### config.mk
export PLATFORM = ihp-sg13g2
export DESIGN_NAME = ddr3_rdchk_fifo
export DESIGN_NICKNAME = d
export VERILOG_FILES = /design/src/rtl/ddr3_rdchk_fifo.sv
export SDC_FILE = /design/constraint.sdc
export NUM_CORES = 1
export LEC_CHECK = 0
export BUFFER_PORTS_ARGS = -buffer_cell sg13g2_buf_4
export CAP_MARGIN = 25
export CELL_PAD_IN_SITES_DETAIL_PLACEMENT = 1
export CELL_PAD_IN_SITES_GLOBAL_PLACEMENT = 1
export CORE_AREA = 18 18 334 337
export CTS_BUF_LIST = sg13g2_buf_4 sg13g2_buf_8 sg13g2_buf_16
export DETAILED_ROUTE_END_ITERATION = 8
export DIE_AREA = 0 0 352 355
export GPL_TIMING_DRIVEN = 0
export PLACE_DENSITY_LB_ADDON = 0.05
export SYNTH_ARGS = -nofsm -noshare
export SYNTH_HDL_FRONTEND = slang
export SYNTH_SLANG_ARGS = --single-unit
### constraint.sdc
create_clock -name clk -period 1.3 [get_ports clk]
set_clock_uncertainty 0.05 [all_clocks]
set_input_delay 0.13 -clock clk [delete_from_list [all_inputs] [get_ports clk]]
set_output_delay 0.13 -clock clk [all_outputs]
set_load 0.05 [all_outputs]
### src/rtl/ddr3_rdchk_fifo.sv
// Synchronous first-word-fall-through FIFO holding expected read beats.
module ddr3_rdchk_fifo #(
  parameter int DATA_W     = 64,
  parameter int DEPTH_LOG2 = 3
) (
  input  logic              clk,
  input  logic              rst,
  input  logic              clr,
  input  logic              push,
  input  logic [DATA_W-1:0] din,
  input  logic              pop,
  output logic [DATA_W-1:0] dout,
  output logic              full,
  output logic              empty
);
  localparam int DEPTH = 2 ** DEPTH_LOG2;
  localparam logic [DEPTH_LOG2:0] DEPTH_CNT = DEPTH[DEPTH_LOG2:0];

  logic [DATA_W-1:0]     mem [DEPTH];
  logic [DEPTH_LOG2-1:0] wr_ptr;
  logic [DEPTH_LOG2-1:0] rd_ptr;
  logic [DEPTH_LOG2:0]   count;
  logic                  wr_en;
  logic                  rd_en;

  assign full  = (count == DEPTH_CNT);
  assign empty = (count == '0);
  assign dout  = mem[rd_ptr];
  assign rd_en = pop & ~empty;
  // a full FIFO still takes a push when the head leaves in the same cycle
  assign wr_en = push & (~full | rd_en);

  always_ff @(posedge clk) begin
    if (wr_en) mem[wr_ptr] <= din;
  end

  always_ff @(posedge clk) begin
    if (rst || clr) begin
      wr_ptr <= '0;
      rd_ptr <= '0;
      count  <= '0;
    end else begin
      if (wr_en) wr_ptr <= wr_ptr + 1'b1;
      if (rd_en) rd_ptr <= rd_ptr + 1'b1;
      case ({wr_en, rd_en})
        2'b10:   count <= count + 1'b1;
        2'b01:   count <= count - 1'b1;
        default: count <= count;
      endcase
    end
  end
endmodule

==> metrics.md, run 1 <==
| Metric | Value |
|---|---|
| Yosys top cell by area | `dfrbpq_1` |
| Largest net degree at the start of global routing | `17` |
| Area contributors post-synth | `dfrbpq_1, mux2_1, mux4_1, buf_8, buf_16` |
| Die area | `125000 um2` |
| Initial core utilization | `44.6%` |
| Area fraction of the dominant cell type after synthesis | `57.6%` |
| Ys flop type | `dfrbpq_1` |
| Sequential cell area fraction in the yosys report | `57.6%` |
| Avg WL per Cell | `40.0 um` |
| Slew margin rel. | `89.1%` |
| CP Capture Type | `output port` |
| IO Pins | `135` |
| CTS Sinks | `525` |
| Die width | `352 um` |
| Sw Share | `16.5%` |
| Max FO, Critical Path | `8` |
| Final period utilization | `127%` |
| DRC | `0` |
| Via Count | `14135` |
| Synthesized area per cell | `30.3 um2` |
| Yosys warnings | `1` |
| Status | `finished, violations left` |
| Remaining Overflow, GRT | `0` |
| Failing checks | `fanout limit, setup timing` |
| PnR worst setup slack | `-0.355 ns` |
| Root Driver | `buf_16` |
| Pwr per Cell Area | `692 nW/um2` |
| NetSw | `7.15 mW` |
| Core area | `100000 um2` |
| WS Path Type | `flop to output port` |
| Final setup viols | `560` |
| R2R Setup Slk | `-0.26 ns` |
| LEAKAGE | `2850 nW` |
| Vias per cell | `5.88` |
| Final Non-Filler Cells | `2404` |
| FILL cells | `5066` |
| Cell-internal power | `36.1 mW` |
| Synthesized netlist cell count | `1471` |
| Comb pwr share | `7.9%` |
| ANT nets after route | `0` |
| CTS buffer count | `83` |
| Buffers on Ports | `68` |
| GRT Overall Usage | `10.1%` |
| CTS tree | `built` |
| Share of cells above drive strength 1 | `18.9%` |
| Antenna violations before repair | `0` |
| Antenna diodes | `0` |
| N_taps | `0` |
| H-tree Lvls | `4` |
| Reg clk slew, reported paths | `0.02 ns` |
| WL final | `96200 um` |
| Hold Fails Final Rpt | `0` |
| Req. time, crit path | `1.12 ns` |
| Post-synthesis register bit count | `525` |
| Hold Crit Class | `input pin to flop` |
| Hold WS | `0.0487 ns` |
| Clk network pwr share | `37.3%` |
| Area grow syn2layout | `39.9%` |
| Pins over their fanout limit | `1` |
| Vias in the first global route | `16279` |
| Maximum VDD drop | `0.0117 V` |
| Clock period minus final worst setup slack | `1.66 ns` |
| Max Cap Violations | `0` |
| Clock Latency Late Sink | `0.34 ns` |
| Sequential share of power | `54.9%` |
| Max-slew violations | `0` |
| Yosys cell types | `33` |
| Fmax | `604 MHz` |
| Initial DRC Count | `553` |
| Final HPWL DP | `64500 um` |
| Worst-Margin Slew | `0.273 ns` |
| RD Place Congestion | `0.490` |
| Placed cell count | `2158` |
| RSZ-0062 raised after global routing | `yes` |
| Final #Nets | `2460` |
| DIE HEIGHT | `355 um` |
| Max Buffers Root-to-Sink | `3` |
| FP Rows | `84` |
| 1st-pass router iterations | `4` |
| CP Data Arrival Time | `1.48 ns` |
| Synthesized area | `44600 um2` |
| Worst Setup Start Kind | `flop` |
| First-pass GRT wire length | `140000 um` |
[worst max-delay path: stages, from the launching register on]
cell and delay (ns):
dfrbpq_2 0.21, buf_8 0.10, buf_2 0.16, buf_8 0.15, mux4_1 0.24, mux2_2 0.16, buf_8 0.10
[cell type report]
class / count / area [um2] / area share, %
multi-input combinational: 767 / 16100 / 25.7
tie: 525 / 3810 / 6.10
inverter: 7 / 41.7 / 0.0668
sequential: 525 / 25700 / 41.2
clock buffer: 98 / 4420 / 7.08
buffer: 156 / 3320 / 5.31
timing repair buffer: 326 / 9070 / 14.5
[flip-flops by register name, indices dropped and copies added, names as in the netlist, named ones only]
signal / flops
count: 4
mem: 512
rd_ptr: 3
wr_ptr: 3
[cells by family (layout without fill, tap and decap cells)]
family / count (synthesis) / count (layout) / synth area share (%)
AOI/OAI and AO/OA: 15 / 15 / 0.329
xor gates and xnor gates: 4 / 4 / 0.130
buffers and inverters: 178 / 587 / 6.42
DFF: 525 / 525 / 57.6
muxes: 706 / 706 / 34.4
other: 1 / 525 / 0.0163
and+or+nand+nor: 42 / 42 / 1.08
[path summary, 6_finish.rpt]
check	from	endpoint	cells past startpoint
hold / removal	din[45]	mem[6][45]$_DFFE_PP_	2
setup reg to reg	count[0]$_SDFFE_PP0P_	mem[3][59]$_DFFE_PP_	12
setup / recovery	flop	dout[16]	6
hold reg to reg	mem[6][55]$_DFFE_PP_	mem[6][55]$_DFFE_PP_	1
[power by group through the flow]
stage                     clock network [mW]  registers, mW  logic (mW)
after detailed placement                   0           23.9        2.90
after global routing                    16.9           23.8        3.65
after floorplan                            0           23.7        2.18
after CTS                               16.2           23.7        3.31
after global placement                     0           23.8        2.82
final                                   16.1           23.7        3.40
[stage by stage]
stage	setup TNS (ns)	cell area [um2]	total power [mW]	worst slack [ns]	util [%]
5_1_grt	-148.45	62500	44.4	-0.498	62.4
2_1_floorplan	0	48400	25.9	0.0596	-
4_1_cts	-91.30	62100	43.2	-0.446	62.0
6_report	-85.23	62500	43.3	-0.355	62.4
3_3_place_gp	-40.53	49400	26.7	-0.416	49.4
3_5_place_dp	-577.69	50100	26.8	-1.40	50.1
[layout by cell type, fill, tap and decap left out, drive strengths merged]
cell           n
o21ai          7
nand2          4
inv            7
nand3b         2
nor4           5
nand2b         3
dfrbpq       525
a22oi          1
dlygate4sd3   50
xor2           3
nand3          5
buf          530
a221oi         1
or3            2
or4            2
nor2           8
tiehi        525
nor2b          3
a21oi          5
mux2         578
mux4         128
a21o           1
xnor2          1
nor3           4
or2            1
nand4          3
[Yosys cell counts, types with 3 or more instances]
library cell and count:
a21oi_1 5, buf_1 84, buf_16 20, buf_2 10, buf_4 14, buf_8 43
dfrbpq_1 525, inv_1 6, mux2_1 578, mux4_1 128, nand2_1 4, nand3_1 5
nand4_1 3, nor2_1 8, nor4_2 5, o21ai_1 7, xor2_1 3
[metal layers]
layer | wire length (um) | GRT usage [%] | vias to the layer above
Metal5 | 0 | 0 | -
Metal1 | - | - | 7342
Metal2 | 53400 | 24.4 | 6710
Metal3 | 42200 | 16.4 | 83
Metal4 | 655 | 0.123 | 0
[what timing repair did]
action                                 4_1_cts  5_1_grt
setup endpoints to repair                  579      578
hold buffers                                48        2
endpoints found under the hold margin      213        4
pin swaps                                   10        4
setup buffers                              108       15
gates resized for setup                    545       38
cloned                                       0        0
Power figures use the tool's default switching activity.
==> inputs of run 2 (changes only) <==
- SKIP_CTS_REPAIR_TIMING: default -> 1
==> run 2 against run 1 <==
Net effect: the flow still finishes with violations (fanout limit, setup timing); via count down 0.91%; power shrank 0.27%; non-clock buffer count up 4; hold slack got worse by 0.032 ns; global-route usage is 0.83 points lower; sequential share of layout area grew 0.65 points; clock power barely moved; critical path type unchanged.
==> metrics.md, run 2 (same netlist as run 1, synthesis figures left out) <==
| Metric | Value |
|---|---|
| CTS tree | `built` |
| Remaining Overflow, GRT | `0 (unchanged)` |
| Final period utilization | `126% (-1.4 points)` |
| Hold WS | `0.0171 ns (-0.0316 ns)` |
| CTS buffer count | `83 (unchanged)` |
| Largest net degree at the start of global routing | `17 (unchanged)` |
| Avg WL per Cell | `38.8 um (-3.1%)` |
| Crit path to | `dout[24]` |
| WS Path Type | `flop to output port` |
| Antenna violations before repair | `0 (unchanged)` |
| Worst-Margin Slew | `0.278 ns (+0.00522 ns)` |
| PnR worst setup slack | `-0.337 ns (+0.0183 ns)` |
| Reg clk slew, reported paths | `0.02 ns (about the same)` |
| Worst Setup Start Kind | `flop` |
| Vias per cell | `5.82 (-1.1%)` |
| ANT nets after route | `0 (unchanged)` |
| Via Count | `14007 (-0.91%)` |
| DIE HEIGHT | `355 um (unchanged)` |
| DRC | `0 (unchanged)` |
| Antenna diodes | `0 (unchanged)` |
| N_taps | `0 (unchanged)` |
| Initial DRC Count | `514 (-7.1%)` |
| Die area | `125000 um2 (unchanged)` |
| RSZ-0062 raised after global routing | `yes` |
| Hold Crit Class | `input pin to flop` |
| Pwr per Cell Area | `701 nW/um2 (+1.3%)` |
| LEAKAGE | `2880 nW (+1.2%)` |
| Req. time, crit path | `1.12 ns (about the same)` |
| Initial core utilization | `44.6% (unchanged)` |
| Clock period minus final worst setup slack | `1.64 ns (-0.0183 ns)` |
| Commonest non-fill, non-tap cell in the layout | `mux2_1` |
| Overall Power | `43.1 mW (-0.27%)` |
| CP Data Arrival Time | `1.46 ns (-0.02 ns)` |
| RR Endpoint | `mem[4][62]$_DFFE_PP_` |
| Routed wl Metal3 | `41700 um (-1.0%)` |
| Worst Reg-to-Reg Cells | `10 (-2)` |
| Final setup viols | `542 (-3.2%)` |
| Buffers on Ports | `68 (unchanged)` |
| Max Cap Violations | `0 (unchanged)` |
| FP Rows | `84 (unchanged)` |
| CTS Sinks | `525 (unchanged)` |
| Clock Latency Late Sink | `0.34 ns (about the same)` |
| Largest register FFs | `512 (unchanged)` |
| GRT Overall Usage | `9.23% (-0.83 points)` |
| Final HPWL DP | `64500 um (unchanged)` |
| WL final | `93300 um (-3.0%)` |
| Max-slew violations | `0 (unchanged)` |
| Share of cells above drive strength 1 | `18.4% (-0.49 points)` |
| Status | `finished, violations left` |
| Fmax | `611 MHz (+1.1%)` |
| Core area | `100000 um2 (unchanged)` |
| Worst Setup Slack post-DPL | `-1.40 ns (unchanged)` |
| Slew margin rel. | `88.9% (-0.21 points)` |
| Area grow syn2layout | `37.8%` |
| First-pass GRT wire length | `129000 um (-8.1%)` |
| Maximum VDD drop | `0.0193 V (+65%)` |
| Failing checks | `fanout limit, setup timing` |
| Largest Register | `mem` |
| Metal2 WL | `50400 um (-5.5%)` |
| Hold Fails Final Rpt | `0 (unchanged)` |
| Die width | `352 um (unchanged)` |
| Final #Nets | `2464 (+0.16%)` |
| RD Place Congestion | `0.490 (unchanged)` |
| Biggest regs | `mem: 512 flops, count: 4 flops` |
| Most frequent cells in the layout | `mux2_1, tiehi, dfrbpq_1, buf_16, mux4_1` |
| Metal4 wire len | `1130 um (+73%)` |
| H-tree Lvls | `4 (unchanged)` |
| Worst hold stages | `4 (+2)` |
| Final Core Density | `61.4% (-0.97 points)` |
| Max Buffers Root-to-Sink | `3 (unchanged)` |
| Vias in the first global route | `15342 (-5.8%)` |
| IO Pins | `135 (unchanged)` |
| Max FO, Critical Path | `8 (unchanged)` |
| R2R Setup Slk | `-0.20 ns (+0.06 ns)` |
| CP Capture Type | `output port` |
| 1st-pass router iterations | `4 (unchanged)` |
| Root Driver | `buf_16` |
| Reg2reg start | `count[1]$_SDFFE_PP0P_` |
| Pins over their fanout limit | `1 (unchanged)` |
==> run 2: changes by cell type in the layout (fill, tap and decap cells not counted), sizes merged <==
cell | previous run | this run
dlygate4sd3 | 50 | 44
buf | 530 | 540
==> run 2: worst max-delay path: stages (launching register included) <==
cell	delay [ns]
dfrbpq_2	0.21
buf_8	0.10
buf_2	0.09
buf_16	0.09
buf_16	0.09
mux4_1	0.25
mux2_2	0.17
buf_4	0.12
==> run 2: per-stage QoR <==
step | instance area (um2) | std cells | TNS (ns)
2_1_floorplan | 48400 | 1995 | 0
3_3_place_gp | 49400 | 2063 | -40.53
3_5_place_dp | 50100 | 2158 | -577.69
4_1_cts | 54500 | 2256 | -618.96
5_1_grt | 61500 | 2408 | -124.02
6_report | 61500 | 2408 | -63.24
==> run 2: per-layer routing <==
metal	vias to the layer above	GRT usage (%)	share of wire, %
Metal4	2	0.193	1.2
Metal2	6559	21.8	54
Metal1	7338	-	-
Metal5	-	0	0.0075
Metal3	108	15.5	45
==> run 2: how the worst min path moves through the flow <==
stage | start | slack [ns] | to
finish | push | 0.02 | wr_ptr[1]$_SDFFE_PP0P_
CTS | clr | -0.11 | count[2]$_SDFFE_PP0P_
global route | push | -0.05 | wr_ptr[1]$_SDFFE_PP0P_
detailed placement | mem[6][28]$_DFFE_PP_ | 0.26 | mem[6][28]$_DFFE_PP_
floorplan | clr | 0.20 | count[2]$_SDFFE_PP0P_
global placement | mem[2][50]$_DFFE_PP_ | 0.26 | mem[2][50]$_DFFE_PP_
==> run 2: power breakdown <==
group | internal [mW] | switching (mW)
sequential | 23.3 | 0.399
combinational | 1.85 | 1.48
clock | 10.9 | 5.21
==> run 2: cell type report <==
| type | count | area (um2) |
|---|---|---|
| flip-flops and latches | 525 | 25700 |
| clock buffers | 98 | 4420 |
| fillers | 5105 | 38600 |
| multi-input cells | 767 | 16100 |
| repair buffers | 321 | 7730 |
| tie cells | 525 | 3810 |
| inverters | 7 | 41.7 |
| plain buffers | 165 | 3680 |
==> inputs of run 3 (changes only) <==
- MAX_ROUTING_LAYER: default -> Metal4
==> run 3 against run 2 <==
Net effect: the flow still finishes with violations (fanout limit, setup timing); critical path depth is the same; via count increased by 0.56%; routed wire length rose by 3.0%; power grew 0.22%; non-clock buffer count up 15; sequential power hardly changed; cell count grew 0.62%; largest cell class unchanged; largest power group unchanged; highest routed layer is now Metal4.
==> metrics.md, run 3 (same netlist as run 1, synthesis figures left out) <==
| Metric | Value |
|---|---|
| Commonest non-fill, non-tap cell in the layout | `mux2_1` |
| Worst Setup Start Kind | `flop` |
| Area grow syn2layout | `40.5%` |
| Vias per cell | `5.81 (about the same)` |
| Root Driver | `buf_16` |
| Max Cap Violations | `0 (unchanged)` |
| Biggest regs | `mem: 512 flops, count: 4 flops` |
| Failing checks | `fanout limit, setup timing` |
| CTS buffer count | `83 (unchanged)` |
| Hold Crit Class | `input pin to flop` |
| Maximum VDD drop | `0.0205 V (+6.6%)` |
| Initial core utilization | `44.6% (unchanged)` |
| Sw Share | `16.5% (+0.079 points)` |
| Req. time, crit path | `1.12 ns (about the same)` |
| Largest register FFs | `512 (unchanged)` |
| DIE HEIGHT | `355 um (unchanged)` |
| Pwr per Cell Area | `689 nW/um2 (-1.7%)` |
| Final HPWL DP | `64500 um (unchanged)` |
| Core area | `100000 um2 (unchanged)` |
| Comb pwr share | `7.8% (about the same)` |
| Buffers on Ports | `68 (unchanged)` |
| Clk network pwr share | `37.3% (about the same)` |
| Slew margin rel. | `90.0% (+1.1 points)` |
| DRC | `0 (unchanged)` |
| Avg WL per Cell | `39.7 um (+2.3%)` |
| Initial DRC Count | `516 (+0.39%)` |
| 1st-pass router iterations | `4 (unchanged)` |
| Reg clk slew, reported paths | `0.02 ns (about the same)` |
| ANT nets after route | `0 (unchanged)` |
| NetSw | `7.14 mW (+0.70%)` |
| FP Rows | `84 (unchanged)` |
| WS Path Type | `flop to output port` |
| Hold WS | `0.0201 ns (+0.00298 ns)` |
| N_taps | `0 (unchanged)` |
| Max-slew violations | `0 (unchanged)` |
| Worst-Margin Slew | `0.250 ns (-0.0278 ns)` |
| Cell-internal power | `36.1 mW (+0.13%)` |
| Largest net degree at the start of global routing | `17 (unchanged)` |
| CP Data Arrival Time | `1.46 ns (about the same)` |
| Antenna violations before repair | `0 (unchanged)` |
| Clock period minus final worst setup slack | `1.64 ns (+0.0000260 ns)` |
| Vias in the first global route | `15445 (+0.67%)` |
| Sequential share of power | `54.9% (about the same)` |
| CP Capture Type | `output port` |
| Max Buffers Root-to-Sink | `3 (unchanged)` |
| Final #Nets | `2479 (+0.61%)` |
| Final Cell Area | `62700 um2 (+2.0%)` |
| First-pass GRT wire length | `129000 um (+0.28%)` |
| Final period utilization | `126% (about the same)` |
| CTS tree | `built` |
| Die area | `125000 um2 (unchanged)` |
| CTS Sinks | `525 (unchanged)` |
| H-tree Lvls | `4 (unchanged)` |
| RSZ-0062 raised after global routing | `yes` |
| Die width | `352 um (unchanged)` |
| Largest Register | `mem` |
| Antenna diodes | `0 (unchanged)` |
| Remaining Overflow, GRT | `0 (unchanged)` |
| Final Core Density | `62.6% (+1.2 points)` |
| Final setup viols | `547 (+0.92%)` |
| Post-DP Area | `50100 um2 (unchanged)` |
| GRT Overall Usage | `12.7% (+3.5 points)` |
| LEAKAGE | `2840 nW (-1.3%)` |
| Share of cells above drive strength 1 | `19.1% (+0.63 points)` |
| Pins over their fanout limit | `1 (unchanged)` |
| Status | `finished, violations left` |
| Clock Latency Late Sink | `0.34 ns (about the same)` |
| PnR worst setup slack | `-0.337 ns (-0.0000260 ns)` |
| RD Place Congestion | `0.607 (+24%)` |
| Max FO, Critical Path | `8 (unchanged)` |
| Via Count | `14086 (+0.56%)` |
| Most frequent cells in the layout | `mux2_1, tiehi, dfrbpq_1, buf_16, mux4_1` |
| WL final | `96100 um (+3.0%)` |
| IO Pins | `135 (unchanged)` |
| Fmax | `611 MHz (about the same)` |
| Hold Fails Final Rpt | `0 (unchanged)` |
run 3: cell count changes in the layout (fill, tap and decap cells not counted), moves of 3 or more:
cell           before  now
buf_16            243  270
buf_4              58   45
buf_8              91  100
buf_2              21   15
buf_1             127  122
dlygate4sd3_1      44   47
run 3: metal layers:
layer / wire (um) / track usage (%)
Metal5: 0 / -
Metal4: 1170 / 0.230
Metal3: 42400 / 15.4
Metal2: 52500 / 21.8
run 3: final cells by class:
cell class                      instances  area, um2
Buffer                                163       3610
Clock buffer                           98       4420
Fill cell                            5015      37400
Inverter                                7       41.7
Multi-Input combinational cell        767      16100
Sequential cell                       525      25700
Tie cell                              525       3810
Timing Repair Buffer                  338       9020
run 3: path summary, 6_finish.rpt:
kind / end / cells past startpoint / slack (ns) / start
worst max-delay path: dout[23] / 7 / -0.34 / flop
worst min-delay path: wr_ptr[1]$_SDFFE_PP0P_ / 4 / 0.02 / push
worst max register to register: mem[3][59]$_DFFE_PP_ / 12 / -0.23 / count[3]$_SDFFE_PP0P_
worst min register to register: mem[7][2]$_DFFE_PP_ / 1 / 0.27 / mem[7][2]$_DFFE_PP_
run 3: power groups by stage:
stage                     Combinational [mW]  Clock (mW)  Sequential (mW)
after global placement                  2.82           0             23.8
after detailed placement                2.90           0             23.9
final                                   3.39        16.1             23.7
after CTS                               2.93        16.2             23.7
after floorplan                         2.18           0             23.7
after global routing                    3.63        16.9             23.8
run 3: worst max-delay path, cell delays in order, from the launching register on:
cell and delay, ns:
dfrbpq_2 0.21, buf_8 0.10, buf_2 0.09, buf_16 0.09
buf_16 0.09, mux4_1 0.26, mux2_2 0.18, buf_8 0.10
run 3: through the flow:
stage | setup WS [ns] | setup TNS (ns) | power (mW) | cells
5_1_grt | -0.487 | -113.64 | 44.3 | 2423
3_3_place_gp | -0.416 | -40.53 | 26.7 | 2063
2_1_floorplan | 0.0596 | 0 | 25.9 | 1995
6_report | -0.337 | -62.20 | 43.2 | 2423
3_5_place_dp | -1.40 | -577.69 | 26.8 | 2158
4_1_cts | -1.48 | -618.96 | 42.9 | 2256
